[src/rtl/gl_matrix_stack_ctrl.sv]
// gl_matrix_stack_ctrl: push/pop sequencer copying 16-word matrices between current-matrix RAM and stack RAM
module gl_matrix_stack_ctrl #(
  parameter int MV_DEPTH   = 32,
  parameter int PROJ_DEPTH = 2,
  parameter int SP_W       = 6,
  parameter int STK_AW     = 10
) (
  input  logic              clk,
  input  logic              rst,
  input  logic              push_en,
  input  logic              pop_en,
  input  logic              matrix_mode,
  output logic [4:0]        mat_addr,
  input  logic [31:0]       mat_rd_data,
  output logic [31:0]       mat_wr_data,
  output logic              mat_we,
  output logic [STK_AW-1:0] stk_addr,
  input  logic [31:0]       stk_rd_data,
  output logic [31:0]       stk_wr_data,
  output logic              stk_we,
  output logic              busy,
  output logic              done,
  output logic              overflow,
  output logic              underflow,
  output logic [SP_W-1:0]   mv_sp,
  output logic [SP_W-1:0]   proj_sp
);
  typedef enum logic [1:0] {IDLE, PUSH, POP} state_t;
  state_t state, state_n;
  logic [4:0] cnt, cnt_n, mat_addr_n;
  logic mode, mode_n, mat_we_n, stk_we_n, busy_n, done_n, overflow_n, underflow_n;
  logic [STK_AW-1:0] slot_base, slot_base_n, stk_addr_n;
  logic [31:0] mat_wr_data_n, stk_wr_data_n;
  logic [SP_W-1:0] mv_sp_n, proj_sp_n, sp_cur, depth_cur;
  function automatic logic [STK_AW-1:0] slot_of(input logic m, input logic [SP_W-1:0] sp);
    return (m ? STK_AW'(MV_DEPTH * 16) : '0) + (STK_AW'(sp) << 4);
  endfunction
  assign sp_cur    = matrix_mode ? proj_sp : mv_sp;
  assign depth_cur = matrix_mode ? SP_W'(PROJ_DEPTH) : SP_W'(MV_DEPTH);
  always_comb begin
    state_n       = state;
    cnt_n         = cnt;
    mode_n        = mode;
    slot_base_n   = slot_base;
    mat_addr_n    = mat_addr;
    stk_addr_n    = stk_addr;
    mat_wr_data_n = mat_wr_data;
    stk_wr_data_n = stk_wr_data;
    mv_sp_n       = mv_sp;
    proj_sp_n     = proj_sp;
    busy_n        = busy;
    mat_we_n      = 1'b0;
    stk_we_n      = 1'b0;
    done_n        = 1'b0;
    overflow_n    = 1'b0;
    underflow_n   = 1'b0;
    case (state)
      IDLE: begin
        if (push_en) begin
          if (sp_cur < depth_cur) begin
            state_n     = PUSH;
            busy_n      = 1'b1;
            cnt_n       = '0;
            mode_n      = matrix_mode;
            slot_base_n = slot_of(matrix_mode, sp_cur);
            mat_addr_n  = {matrix_mode, 4'd0};
          end else
            overflow_n = 1'b1;
        end else if (pop_en) begin
          if (sp_cur != '0) begin
            state_n     = POP;
            busy_n      = 1'b1;
            cnt_n       = '0;
            mode_n      = matrix_mode;
            slot_base_n = slot_of(matrix_mode, sp_cur - 1'b1);
            stk_addr_n  = slot_of(matrix_mode, sp_cur - 1'b1);
          end else
            underflow_n = 1'b1;
        end
      end
      default: begin
        if (cnt == 5'd16) begin
          state_n   = IDLE;
          busy_n    = 1'b0;
          done_n    = 1'b1;
          mv_sp_n   = mode ? mv_sp : (state == PUSH ? mv_sp + 1'b1 : mv_sp - 1'b1);
          proj_sp_n = !mode ? proj_sp : (state == PUSH ? proj_sp + 1'b1 : proj_sp - 1'b1);
        end else begin
          cnt_n = cnt + 5'd1;
          // Read address runs one word ahead of the write, stopping at the last word
          if (state == PUSH) begin
            stk_we_n      = 1'b1;
            stk_addr_n    = slot_base + STK_AW'(cnt);
            stk_wr_data_n = mat_rd_data;
            mat_addr_n    = cnt < 5'd15 ? {mode, cnt[3:0] + 4'd1} : mat_addr;
          end else begin
            mat_we_n      = 1'b1;
            mat_addr_n    = {mode, cnt[3:0]};
            mat_wr_data_n = stk_rd_data;
            stk_addr_n    = cnt < 5'd15 ? slot_base + STK_AW'(cnt + 5'd1) : stk_addr;
          end
        end
      end
    endcase
  end
  always_ff @(posedge clk) begin
    if (rst) begin
      state       <= IDLE;
      cnt         <= '0;
      mode        <= 1'b0;
      slot_base   <= '0;
      mat_addr    <= '0;
      stk_addr    <= '0;
      mat_wr_data <= '0;
      stk_wr_data <= '0;
      mat_we      <= 1'b0;
      stk_we      <= 1'b0;
      busy        <= 1'b0;
      done        <= 1'b0;
      overflow    <= 1'b0;
      underflow   <= 1'b0;
      mv_sp       <= '0;
      proj_sp     <= '0;
    end else begin
      state       <= state_n;
      cnt         <= cnt_n;
      mode        <= mode_n;
      slot_base   <= slot_base_n;
      mat_addr    <= mat_addr_n;
      stk_addr    <= stk_addr_n;
      mat_wr_data <= mat_wr_data_n;
      stk_wr_data <= stk_wr_data_n;
      mat_we      <= mat_we_n;
      stk_we      <= stk_we_n;
      busy        <= busy_n;
      done        <= done_n;
      overflow    <= overflow_n;
      underflow   <= underflow_n;
      mv_sp       <= mv_sp_n;
      proj_sp     <= proj_sp_n;
    end
  end
endmodule
[config.mk]
export PLATFORM = ihp-sg13g2
export DESIGN_NAME = gl_matrix_stack_ctrl
export DESIGN_NICKNAME = d
export VERILOG_FILES = /design/src/rtl/gl_matrix_stack_ctrl.sv
export SDC_FILE = /design/constraint.sdc
export NUM_CORES = 1
export LEC_CHECK = 0
export BUFFER_PORTS_ARGS = -buffer_cell sg13g2_buf_2
export CAP_MARGIN = 20
export CORE_ASPECT_RATIO = 2
export CORE_MARGIN = 20
export CORE_UTILIZATION = 50
export CTS_CLUSTER_DIAMETER = 150
export DETAILED_ROUTE_END_ITERATION = 12
export PLACE_DENSITY = 0.8
export SYNTH_ARGS = -nofsm -noshare
export SYNTH_HDL_FRONTEND = slang
export SYNTH_SLANG_ARGS = --single-unit
export TNS_END_PERCENT = 10
[constraint.sdc]
create_clock -name clk -period 1.95 [get_ports clk]
set_input_delay 0.39 -clock clk [delete_from_list [all_inputs] [get_ports clk]]
set_output_delay 0.39 -clock clk [all_outputs]
set_load 0.02 [all_outputs]
After elaboration in Yosys (flattened, before gate mapping):

Index checks and enable logic that the tools add are counted.

* bitwise gates (word level): 6
* muxes and demuxes: 47
* equality and inequality tests: 13
* magnitude comparators: 2
* reductions and logical operators: 19
* add/subtract/negate cells: 12

Operators with widths (number)
* 2-to-1 mux 10 bit: 10
* 2-to-1 mux 5 bit: 12
* 2-to-1 mux 6 bit: 4
* adder 10 bit: 2
* subtractor 6 x 1 -> 6 bit (second input constant): 3
* AND reduction 4 bit: 4
* 2-to-1 mux 1 bit: 15
* adder 6 x 1 -> 6 bit (second input constant): 2
* 2-to-1 mux 2 bit: 6
* AND reduction 3 bit: 4
* adder 10 x 5 -> 10 bit: 1
* adder 10 x 6 -> 10 bit: 1
* != test 2 bit (second input constant): 5
* != test 3 bit (second input constant): 3
* adder 5 x 1 -> 6 bit (second input constant): 1
* less-than comparator 6 bit: 1
* NOT 1 bit: 6
* nonzero test 2 bit: 3
* nonzero test 6 bit: 1
* OR reduction 3 bit: 2
* adder 5 x 1 -> 5 bit (second input constant): 1
* equality test 5 bit (second input constant): 1
* less-than comparator 5 x 4 -> 1 bit (second input constant): 1
* AND reduction 5 bit: 1
* 8 further kinds: 9

* output and inout bits: 97
* flip-flop bits (word level): 115

Depth between registers and ports, before layout:

Gate-level depths: netlist of the first run.

* word-level depth: 7
* mapped depth: 11
* gate-level depth less buffers: 6

Worst setup path before layout of the first run:

Ideal clock, no wire load.

* kind: input -> register
* from: input matrix_mode
* to: register cnt[0]
* stages on the path: 10
* setup slack: 0.459 ns
* required time: 1.824 ns
* library setup time: 0.126 ns
* path buffers: 4
* arrival time: 1.365 ns
* cell sequence: buf_2 -> inv_1 -> nor4_2 -> or4_1 -> buf_8 -> and2_2 -> buf_8 -> buf_16 -> nand3_1 -> a21oi_1

* cells in the longest elaborated chain, start to end: 4
* elaborated cells between the ends (all ways): 7

Ends and longest elaborated chain
* start: declaration: RTL line 12 `input logic matrix_mode,`
* 2-to-1 mux 6 bit, on equally long branches: RTL line 38, 39
* less-than comparator 6 bit or nonzero test 6 bit (tied branches): RTL line 60, 70
* != test 3 bit (no line)
* AND reduction 4 bit (no line) *
* end signal: assignment: RTL line 126 `cnt <= cnt_n;`
* end: declaration: RTL line 30 `logic [4:0] cnt, cnt_n, mat_addr_n;`

Every way passes the cells marked *; elsewhere a longest branch is shown, timed or not.
A chain may end at the register's enable or synchronous reset.

Final worst setup path of the first run:

* from: register proj_sp[3]
* to: register slot_base[5]

* cells in the longest elaborated chain, start to end: 4
* elaborated cells between the ends (all ways): 6

Ends and longest elaborated chain
* start: declaration: RTL line 26 `output logic [SP_W-1:0] proj_sp`
* start signal: assignment: RTL line 140 `proj_sp <= proj_sp_n;`
* 2-to-1 mux 6 bit *: RTL line 38 `assign sp_cur = matrix_mode ? proj_sp : mv_sp;`
* less-than comparator 6 bit or nonzero test 6 bit (tied branches): RTL line 60, 70
* != test 2 x 1 -> 1 bit (no line) or nonzero test 2 bit (tied branches)
* AND reduction 4 bit (no line) *
* end signal: assignment: RTL line 128 `slot_base <= slot_base_n;`
* end: declaration: RTL line 32 `logic [STK_AW-1:0] slot_base, slot_base_n, stk_addr_n;`

Marks and branches as above.

==> results.md, run 1 <==
- Run status: finished with violations
- Violated checks: max-fanout violations
- First-pass GRT wire length: 35.34 mm
- CTS buffer count: 17
- R2r setup slk: 0.23 ns
- DR vias: 5267
- CP Data Required Time: 2.10 ns
- Worst Setup Start Kind: register
- Initial Utilization: 51.26%
- Tap cells: 0
- Sequential-to-total area share from yosys stat: between 50% and 60%
- Max-slew violations: 0
- Yosys warns: 1
- Cell taking the most area after synthesis: dfrbpq_1
- # DRC: 0
- Fin. Hold Viols: 0
- # Post-CTS Setup Buffers: 0
- Die height: 244.9 um
- Wire per inst: ~25 um
- Die ar.: around 35000 sq um
- ANT cells: 0
- Worst-Skew Late Latency: 0.30 ns
- Post-route cell area: 13430 sq um
- CTS tree: done
- Sw Ratio: 17.63%
- CTS resizes: 0
- Setup TNS: 0 ns
- Worst Clk Skew: 0.004534 ns
- CTS Buffer Depth: 2
- Core outline area: ~20000 sq um
- Syn Area/Cell: 15.96 sq um
- RSZ-0062 raised after global routing: false
- Int Pwr: between 0.004 and 0.005 W
- Clock slew at reported path FFs: approximately 0.03 ns
- Num ports: 166
- FMAX: 581.9 MHz
- Final Net Count: 1026
- Clock Power Share: 32.8%
- Fillers: about 1100
- DRT Pass-1 Iters: 4
- Initial antenna violation count: 0
- Part of the power in registers: 57.9%
- Most frequent cell after synthesis: nand2_1
- Area share of the largest cell type after synthesis: just over 50%
- Worst VDD drop: 10120 uV
- Yosys cell types: 35
- # hold bufs at CTS: 0
- Crit-path slowest cell: or4_1
- Number of global-route vias before repair: 4974
- Dpl hpwl: 19.50 mm
- Area grow syn2layout: 27.92%
- Final min period: about 1.7 ns
- Commonest register cell after synthesis: dfrbpq_1
- Post-DRT Antenna Nets: 0
- Worst-path cell chain: or4_1 -> nor4_2 -> or4_1 -> and2_2 -> buf_1 -> nand2_1 -> a21oi_1
- Overflow after GRT: 0
- Top post-synthesis cells by count: nand2_1, dfrbpq_1, a21oi_1
- Die width: 142.5 um
- Worst Hold Launch: mat_rd_data[3]
- Initial DRC Count: 360
- Routed wire length: 23.79 mm
- Synthesized instance count: 658
- Normalized max-slew margin: 87.33%
- Clk root buf: buf_8
- GPL Wtd Cong: around 0.57
- Crit-path max cell delay: roughly 0.27 ns
- Pwr Density: roughly 420 nW/um^2
- CP arrival: 1.87 ns
- Reg-to-reg critical path startpoint: proj_sp[3]
- Tot GR Track Use: 9.264%
- Placed Area: 12680 sq um
- H-tree levels: 4
- Vias/cell: 5.509
- MaxCap Viol Count: 0
- Worst Setup SP: proj_sp[3]
- Combinational power share: 9.3%
- Pin count of the biggest net entering global routing: 17
- Sink Count: 111
- CP delay by family, top: simple AND/OR/NAND/NOR gates
- Largest cells by area after synthesis: dfrbpq_1, nand2_1, a21oi_1
- CP Buf/Inv Count: 1
- Yosys reg bits: 111
- Hold Crit Class: in -> reg
- Max-fanout violation count: 1
- Syn Std Cell Area: 10500 sq um
- Setup CP Type: reg -> reg
- CP max FO: 8
- Cell row count: 53
- Final setup fails: 0
- Leak Pwr: 506.1 nW
- Critical Path Most Common Cell: or4_1
- CP Capture Type: register
- Net Switching: 0.0009963 W
- Period utilization: 88.13%
- Pin slew with the least headroom to its limit: roughly 0.32 ns
- Share of cells above drive strength 1: between 20% and 30%
- IO buf count: 165
path summary, 6_finish.rpt:
path                            cells after the start              end
worst max register to register                      7     slot_base[5]
worst max-delay path                                7     slot_base[5]
worst min register to register                      2  mat_wr_data[20]
worst min-delay path                                3   stk_wr_data[3]
tightest hold or removal path, cell delays in order:
cell     delay, ns
buf_2         0.06
nand2_1       0.03
a21oi_1       0.05
state kept, by name, summed over array words and instances, names as in the netlist:
name and flops:
mat_wr_data 32, mat_we 1, slot_base 6, state 2, mat_addr 5, done 1
busy 1, mode 1, stk_wr_data 32, underflow 1, stk_addr 10, proj_sp 6
overflow 1, mv_sp 6, cnt 5, stk_we 1
power groups by stage:
stage	clock network [W]	registers (W)	logic, W
global placement	0	0.00330	0.000513
global route	0.00196	0.00328	0.000580
CTS	0.00189	0.00327	0.000522
finish	0.00185	0.00327	0.000524
detailed placement	0	0.00330	0.000519
floorplan	0	0.00334	0.000279
layout by cell type, fill, tap and decap left out, types with 2 or more instances in the layout:
master and instances:
a21o_1 2, a21oi_1 99, a221oi_1 8, a22oi_1 2, and2_1 5, and3_1 5, and4_1 4, buf_1 62
buf_16 16, buf_2 171, dfrbpq_1 111, inv_1 10, mux2_1 9, nand2_1 161, nand2_2 2, nand2b_1 5
nand3_1 5, nand4_1 2, nor2_1 50, nor2b_1 9, nor3_1 25, nor4_1 4, nor4_2 3, o21ai_1 28
or3_1 2, or4_1 3, tiehi 111, xnor2_1 25, xor2_1 12
cell families (layout without fill, tap and decap cells):
group,after synthesis,after routing,share of synthesized area [%]
buf+inv,72,260,6.394
mux,9,9,1.555
simple gates,289,289,22.55
flops,111,111,51.79
compound gates,139,139,12.53
xor+xnor,37,37,5.115
other cells,1,111,0.06912
layer usage:
| metal | part of all wire (%) | up-vias | global-route usage [%] | wire length [um] |
|---|---|---|---|---|
| Metal5 | 0 | - | 0 | 0 |
| Metal4 | 5.6 | 0 | 0.3867 | 1344 |
| Metal3 | 40 | 169 | 12.47 | 9423 |
| Metal2 | 55 | 2350 | 25.53 | 13030 |
| Metal1 | - | 2748 | - | - |
per-stage QoR:
step / setup WS (ns) / std cells / hold WS (ns) / utilization, % / total power (W)
2_1_floorplan: 0.4592 / 768 / 0.2913 / - / 0.003621
3_5_place_dp: 0.2188 / 938 / 0.2882 / 61.89 / 0.003822
6_report: 0.2314 / 956 / 0.2624 / 65.58 / 0.005650
3_3_place_gp: 0.3185 / 938 / 0.2827 / 61.89 / 0.003814
5_1_grt: 0.1100 / 956 / 0.2393 / 65.58 / 0.005819
4_1_cts: 0.2603 / 956 / 0.2403 / 65.58 / 0.005683
cell type report:
cell class                      instances  area, sq um  area share [%]
Clock buffer                           17        749.3           5.579
Multi-Input combinational cell        474         4384           32.64
Sequential cell                       111         5438           40.48
Inverter                                9        48.99          0.3647
Clock inverter                          1        5.443         0.04052
Timing Repair Buffer                  233         2001           14.90
Tie cell                              111        805.6           5.998
No activity file was read; power rests on OpenSTA's default activity.
==> run 2: changes to the inputs <==
--- a/config.mk
+++ b/config.mk
@@ -7,12 +7,15 @@
 export LEC_CHECK = 0
 export BUFFER_PORTS_ARGS = -buffer_cell sg13g2_buf_2
 export CAP_MARGIN = 20
+export CELL_PAD_IN_SITES_DETAIL_PLACEMENT = 0
+export CELL_PAD_IN_SITES_GLOBAL_PLACEMENT = 1
 export CORE_ASPECT_RATIO = 2
 export CORE_MARGIN = 20
-export CORE_UTILIZATION = 50
+export CORE_UTILIZATION = 42
 export CTS_CLUSTER_DIAMETER = 150
 export DETAILED_ROUTE_END_ITERATION = 12
-export PLACE_DENSITY = 0.8
+export MAX_ROUTING_LAYER = Metal4
+export PLACE_DENSITY = 0.85
 export SYNTH_ARGS = -nofsm -noshare
 export SYNTH_HDL_FRONTEND = slang
 export SYNTH_SLANG_ARGS = --single-unit
==> run 2 against run 1 <==
  * The run still ends with max-fanout violations unresolved
  * Fmax rose by 7.9%
  * Final cell count grew 0.94%
  * Design area increased by 0.76%
  * Sequential cell count is the same
  * Critical path type unchanged
==> results.md, run 2 (synthesized netlist as in run 1, its figures left out) <==
- Run status: finished with violations
- Violated checks: max-fanout violations
- Commonest non-fill, non-tap cell in the layout: buf_2
- Initial antenna violation count: 0
- CP Buf/Inv Count: 1
- CP max FO: 8
- Metal2 WL: 13.63 mm
- CTS Buffer Depth: 2
- Combinational power share: 9.5%
- CTS buffer count: 17
- Pin slew with the least headroom to its limit: 0.4459 ns
- # Post-CTS Setup Buffers: 0
- Setup TNS: 0 ns
- Net Switching: 0.001031 W
- Metal4 WL: 1.483 mm
- DR vias: ~5300
- CP arrival: 1.75 ns
- DRT Pass-1 Iters: 4
- Normalized max-slew margin: 82.22%
- CTS tree: done
- CP Capture Type: register
- Cell row count: 58
- Routed wire length: between 20 and 30 mm
- Sink Count: 111
- MaxCap Viol Count: 0
- Most frequent cells in the layout: buf_2, nand2_1, dfrbpq_1, tiehi, a21oi_1
- Post-route cell area: 13530 sq um
- Hold_ws: 0.2447 ns
- Worst-Skew Late Latency: approximately 0.3 ns
- Initial Utilization: about 43%
- # hold bufs at CTS: 0
- Tap cells: 0
- IO buf count: 165
- GPL Wtd Cong: slightly above 0.7
- Period utilization: 81.71%
- Critical Path Most Common Cell: nor3_1
- H-tree levels: 4
- Wire per inst: 26.59 um
- Crit-path slowest cell: o21ai_1
- Fillers: 1437
- First-pass GRT wire length: roughly 39 mm
- Clock Power Share: 33.0%
- Worst Setup Start Kind: register
- Area grow syn2layout: 28.89%
- Area occupied by multi-input gates: 4384 sq um
- # DRC: 0
- Pwr Density: between 400 and 500 nW/um^2
- Overflow after GRT: 0
- Final setup fails: 0
- Fin. Hold Viols: 0
- Regs by FF count: mat_wr_data: 32 flops, stk_wr_data: 32 flops, stk_addr: 10 flops
- Metal3 wire len: 10.54 mm
- Vias/cell: 5.482
- Final Net Count: 1035
- CP Data Required Time: 2.10 ns
- Post-DRT Antenna Nets: 0
- Worst-path cell chain: buf_1 -> and4_1 -> nor3_1 -> o21ai_1 -> and2_1 -> a221oi_1 -> nor3_1
- CP delay by family, top: simple AND/OR/NAND/NOR gates
- Crit-path max cell delay: 0.30 ns
- Num ports: 166
- Part of the power in registers: 57.5%
- Initial DRC Count: 314
- Die ar.: 40020 sq um
- Tot GR Track Use: 12.32%
- Clk root buf: buf_8
- Leak Pwr: 735.4 nW
- Final min period: 1.593 ns
- Dpl hpwl: 21.12 mm
- FMAX: 627.6 MHz
- Sequential cell area: 5438 sq um
- Sw Ratio: 18.11%
- Core outline area: 24410 sq um
- Setup CP Type: reg -> reg
- Int Pwr: 0.004662 W
- Share of cells above drive strength 1: 20.62%
- Max-fanout violation count: 1
- Number of global-route vias before repair: 5393
- Pin count of the biggest net entering global routing: 17
- Worst Clk Skew: 0.004840 ns
- Placed Area: roughly 13000 sq um
- Worst VDD drop: 3760 uV
- Die width: 151.8 um
- ANT cells: 0
- RSZ-0062 raised after global routing: false
- Max-slew violations: 0
- Clock slew at reported path FFs: 0.03 ns
- CTS resizes: 0
- Hold Crit Class: in -> reg
- Die height: around 260 um
-- run 2: metrics by stage --
stage	std cells	setup WS, ns	utilization (%)	total power, W
after detailed placement	947	0.3529	52.34	0.003842
after global routing	965	0.1732	55.43	0.005885
final	965	0.3566	55.43	0.005694
after CTS	965	0.3602	55.43	0.005740
after floorplan	768	0.4592	-	0.003621
after global placement	947	0.3763	52.34	0.003837
-- run 2: worst reg2reg max path, stage delays in order (launching register included) --
cell      delay [ns]
dfrbpq_1        0.22
buf_1           0.18
and4_1          0.22
nor3_1          0.05
o21ai_1         0.30
and2_1          0.28
a221oi_1        0.08
nor3_1          0.11
-- run 2: final timing paths --
kind	depth (start not counted)	end	start	slack (ns)
max	7	stk_addr[2]	cnt[2]	0.36
min	2	proj_sp[5]	rst	0.24
max reg2reg	7	stk_addr[2]	cnt[2]	0.36
min reg2reg	2	mat_wr_data[7]	mat_wr_data[7]	0.30
-- run 2: area by class of cell --
type	instances	share of cell area (%)
Sequential cell	111	40.18
Multi-Input combinational cell	474	32.39
Timing Repair Buffer	242	15.54
Tie cell	111	5.953
Clock buffer	17	5.537
Inverter	9	0.3620
Clock inverter	1	0.04022
-- run 2: power groups by stage --
stage / registers [W] / clock network [W] / logic [W]
after floorplan: 0.00334 / 0 / 0.000279
after global placement: 0.00330 / 0 / 0.000536
after detailed placement: 0.00331 / 0 / 0.000537
after CTS: 0.00328 / 0.00192 / 0.000540
after global routing: 0.00328 / 0.00200 / 0.000599
final: 0.00328 / 0.00188 / 0.000539
-- run 2: routing by layer --
layer	track usage (%)	share of wire, %	vias up
Metal4	0.8765	5.8	0
Metal2	23.65	53	2362
Metal1	-	-	2770
Metal3	12.39	41	158
Metal5	-	0	-
==> run 3: changes to the inputs <==
==> constraint.sdc (replaced) <==
create_clock -name clk -period 1.5 [get_ports clk]
set_input_delay 0.3 -clock clk [delete_from_list [all_inputs] [get_ports clk]]
set_output_delay 0.3 -clock clk [all_outputs]
set_load 0.02 [all_outputs]
==> run 3 against run 2 <==
  * The flow still finishes with violations (max-fanout violations)
  * Design area increased by 1.1%
  * Combinational power rose by 31%
  * Clock skew rose by 0.0028 ns
  * Setup slack got worse by 0.25 ns
  * Largest power group unchanged
  * Fmax increased by 15%
  * Sequential cell count unchanged
==> results.md, run 3 (synthesized netlist as in run 1, its figures left out) <==
- Wire per inst: 26.04 um
- Final Net Count: 1058
- RSZ-0062 raised after global routing: false
- CP arrival: 1.55 ns
- H-tree levels: 4
- Clock Power Share: 33.1%
- Critical Path Most Common Cell: or4_1
- Violated checks: max-fanout violations
- Global Route Metal3 Usage: 12.18%
- Tap cells: 0
- Max-slew violations: 0
- Total Power: approximately 0.0074 W
- Regs by FF count: mat_wr_data: 32 flops, stk_wr_data: 32 flops, stk_addr: 10 flops
- Setup CP Type: reg -> reg
- Most frequent cells in the layout: buf_2, nand2_1, dfrbpq_1, tiehi, a21oi_1
- Hold Crit Depth: 3
- Leak Pwr: 726.8 nW
- Overflow after GRT: 0
- Pin count of the biggest net entering global routing: 17
- ANT cells: 0
- Reg-to-reg critical path startpoint: mv_sp[3]
- CP Capture Type: register
- Part of the power in registers: 57.4%
- Setup TNS: 0 ns
- # DRC: 0
- Reg2Reg Depth: 7
- Cell row count: 58
- Worst hold endpoint: mat_wr_data[7]
- Setup slack after layout: roughly 0.11 ns
- FMAX: 720.1 MHz
- CP max FO: 6
- Grt Metal2 use: 24.09%
- Period utilization: just over 90%
- Max-fanout violation count: 1
- R2r setup slk: 0.11 ns
- Clk root buf: buf_8
- Worst Setup Start Kind: register
- CTS Buffer Depth: 2
- Crit-path max cell delay: approximately 0.25 ns
- Dpl cells: 964
- R2R Path End: cnt[1]
- Number of global-route vias before repair: 5375
- Placement Setup Slack: 0.1057 ns
- Worst-path cell chain: or4_1 -> nor4_2 -> or4_1 -> and2_2 -> buf_1 -> a21oi_1 -> o21ai_1
- Final min period: 1.389 ns
- Worst VDD drop: just under 9000 uV
- Share of cells above drive strength 1: 20.65%
- Sw Ratio: 18.22%
- Area grow syn2layout: 30.34%
- Clock slew at reported path FFs: 0.03 ns
- Combinational power share: 9.5%
- Hold Crit Class: in -> reg
- Commonest non-fill, non-tap cell in the layout: buf_2
- DRT Pass-1 Iters: 4
- Die width: 151.8 um
- Int Pwr: 0.006065 W
- Initial Utilization: between 40% and 50%
- IO buf count: 165
- Crit-path slowest cell: dfrbpq_1
- Fillers: 1441
- Fin cells: 988
- Post-DRT Antenna Nets: 0
- Core outline area: about 24000 sq um
- Initial antenna violation count: 0
- Normalized max-slew margin: a little over four fifths
- Num ports: between 150 and 200
- GPL Wtd Cong: between 0.7 and 0.8
- Vias/cell: 5.336
- CTS tree: done
- Hold_ws: 0.1705 ns
- Worst Hold Launch: stk_rd_data[7]
- Initial DRC Count: 274
- CTS buffer count: 17
- DR vias: 5272
- Sequential cell area: between 5000 and 6000 sq um
- First-pass GRT wire length: 38.49 mm
- Fin. Hold Viols: 0
- Worst Clk Skew: around 0.0076 ns
- MaxCap Viol Count: 0
- Net Switching: 0.001351 W
- Die ar.: 40020 sq um
- Most used routing layer: Metal2
- Final setup fails: 0
- CP Data Required Time: roughly 1.7 ns
- Routed wire length: 25.73 mm
- Run status: finished with violations
- Pin slew with the least headroom to its limit: 0.3998 ns
- Tot GR Track Use: between 10% and 20%
- Area occupied by multi-input gates: 4385 sq um
- Dpl hpwl: 21.32 mm
- Worst-Skew Late Latency: approximately 0.3 ns
- Pwr Density: about 540 nW/um^2
- Metal4 Track Usage GR: less than 1%
- Die height: approximately 260 um
- Sink Count: 111
==> run 3: cell count changes in the layout (fill, tap and decap cells not counted) <==
cell    previous run  this run
buf_1             67        86
buf_2            173       178
buf_8              3         1
and2_1             5         4
and2_2             1         2
buf_4              0         1
==> run 3: stage by stage <==
stage / utilization, % / area (sq um)
final: 56.06 / 13690
after global routing: 56.06 / 13690
after CTS: 55.87 / 13640
after detailed placement: 52.78 / 12890
after global placement: 52.78 / 12890
after floorplan: - / 11300
==> run 3: worst max-delay path by stage <==
stage                     start          end  slack, ns  cells past startpoint
floorplan            proj_sp[0]       cnt[0]       0.05                     11
global placement    matrix_mode  stk_addr[2]       0.09                      6
detailed placement     mv_sp[3]  stk_addr[3]       0.11                      6
CTS                    mv_sp[3]  stk_addr[2]       0.06                      6
global route           mv_sp[3]       cnt[1]       0.01                      7
finish                 mv_sp[3]       cnt[1]       0.11                      7
==> run 3: worst max-delay path, delay by kind of cell (launching register included) <==
kind	cells	cell delay [ns]
and+or+nand+nor	4	0.71
DFF	1	0.25
AOI/OAI and AO/OA	2	0.19
buffers and inverters	1	0.10
==> run 3: what timing repair did <==
action                     CTS  global route
setup endpoints to repair    0             5
setup buffers                0             6
gates resized for setup      0             1
hold buffers                 0             0
==> run 3: per-layer routing <==
| metal | up-vias | wire length [um] | share of wire, % |
|---|---|---|---|
| Metal4 | 0 | 1468 | 5.7 |
| Metal3 | 148 | 10360 | 40 |
| Metal1 | 2815 | - | - |
| Metal5 | - | 0 | 0 |
| Metal2 | 2309 | 13900 | 54 |
==> run 3: power groups by stage <==
| stage | Combinational [W] | Sequential (W) | Clock, W |
|---|---|---|---|
| 5_1_grt | 0.000788 | 0.00426 | 0.00262 |
| 3_3_place_gp | 0.000703 | 0.00429 | 0 |
| 2_1_floorplan | 0.000362 | 0.00434 | 0 |
| 4_1_cts | 0.000707 | 0.00426 | 0.00251 |
| 3_5_place_dp | 0.000704 | 0.00430 | 0 |
| 6_report | 0.000707 | 0.00426 | 0.00246 |
==> run 3: final cells by class <==
class                   instances  area share (%)
clock inverters                 1         0.03977
multi-input cells             474           32.04
flip-flops and latches        111           39.73
inverters                       9          0.3579
tie cells                     111           5.886
repair buffers                265           16.47
clock buffers                  17           5.475
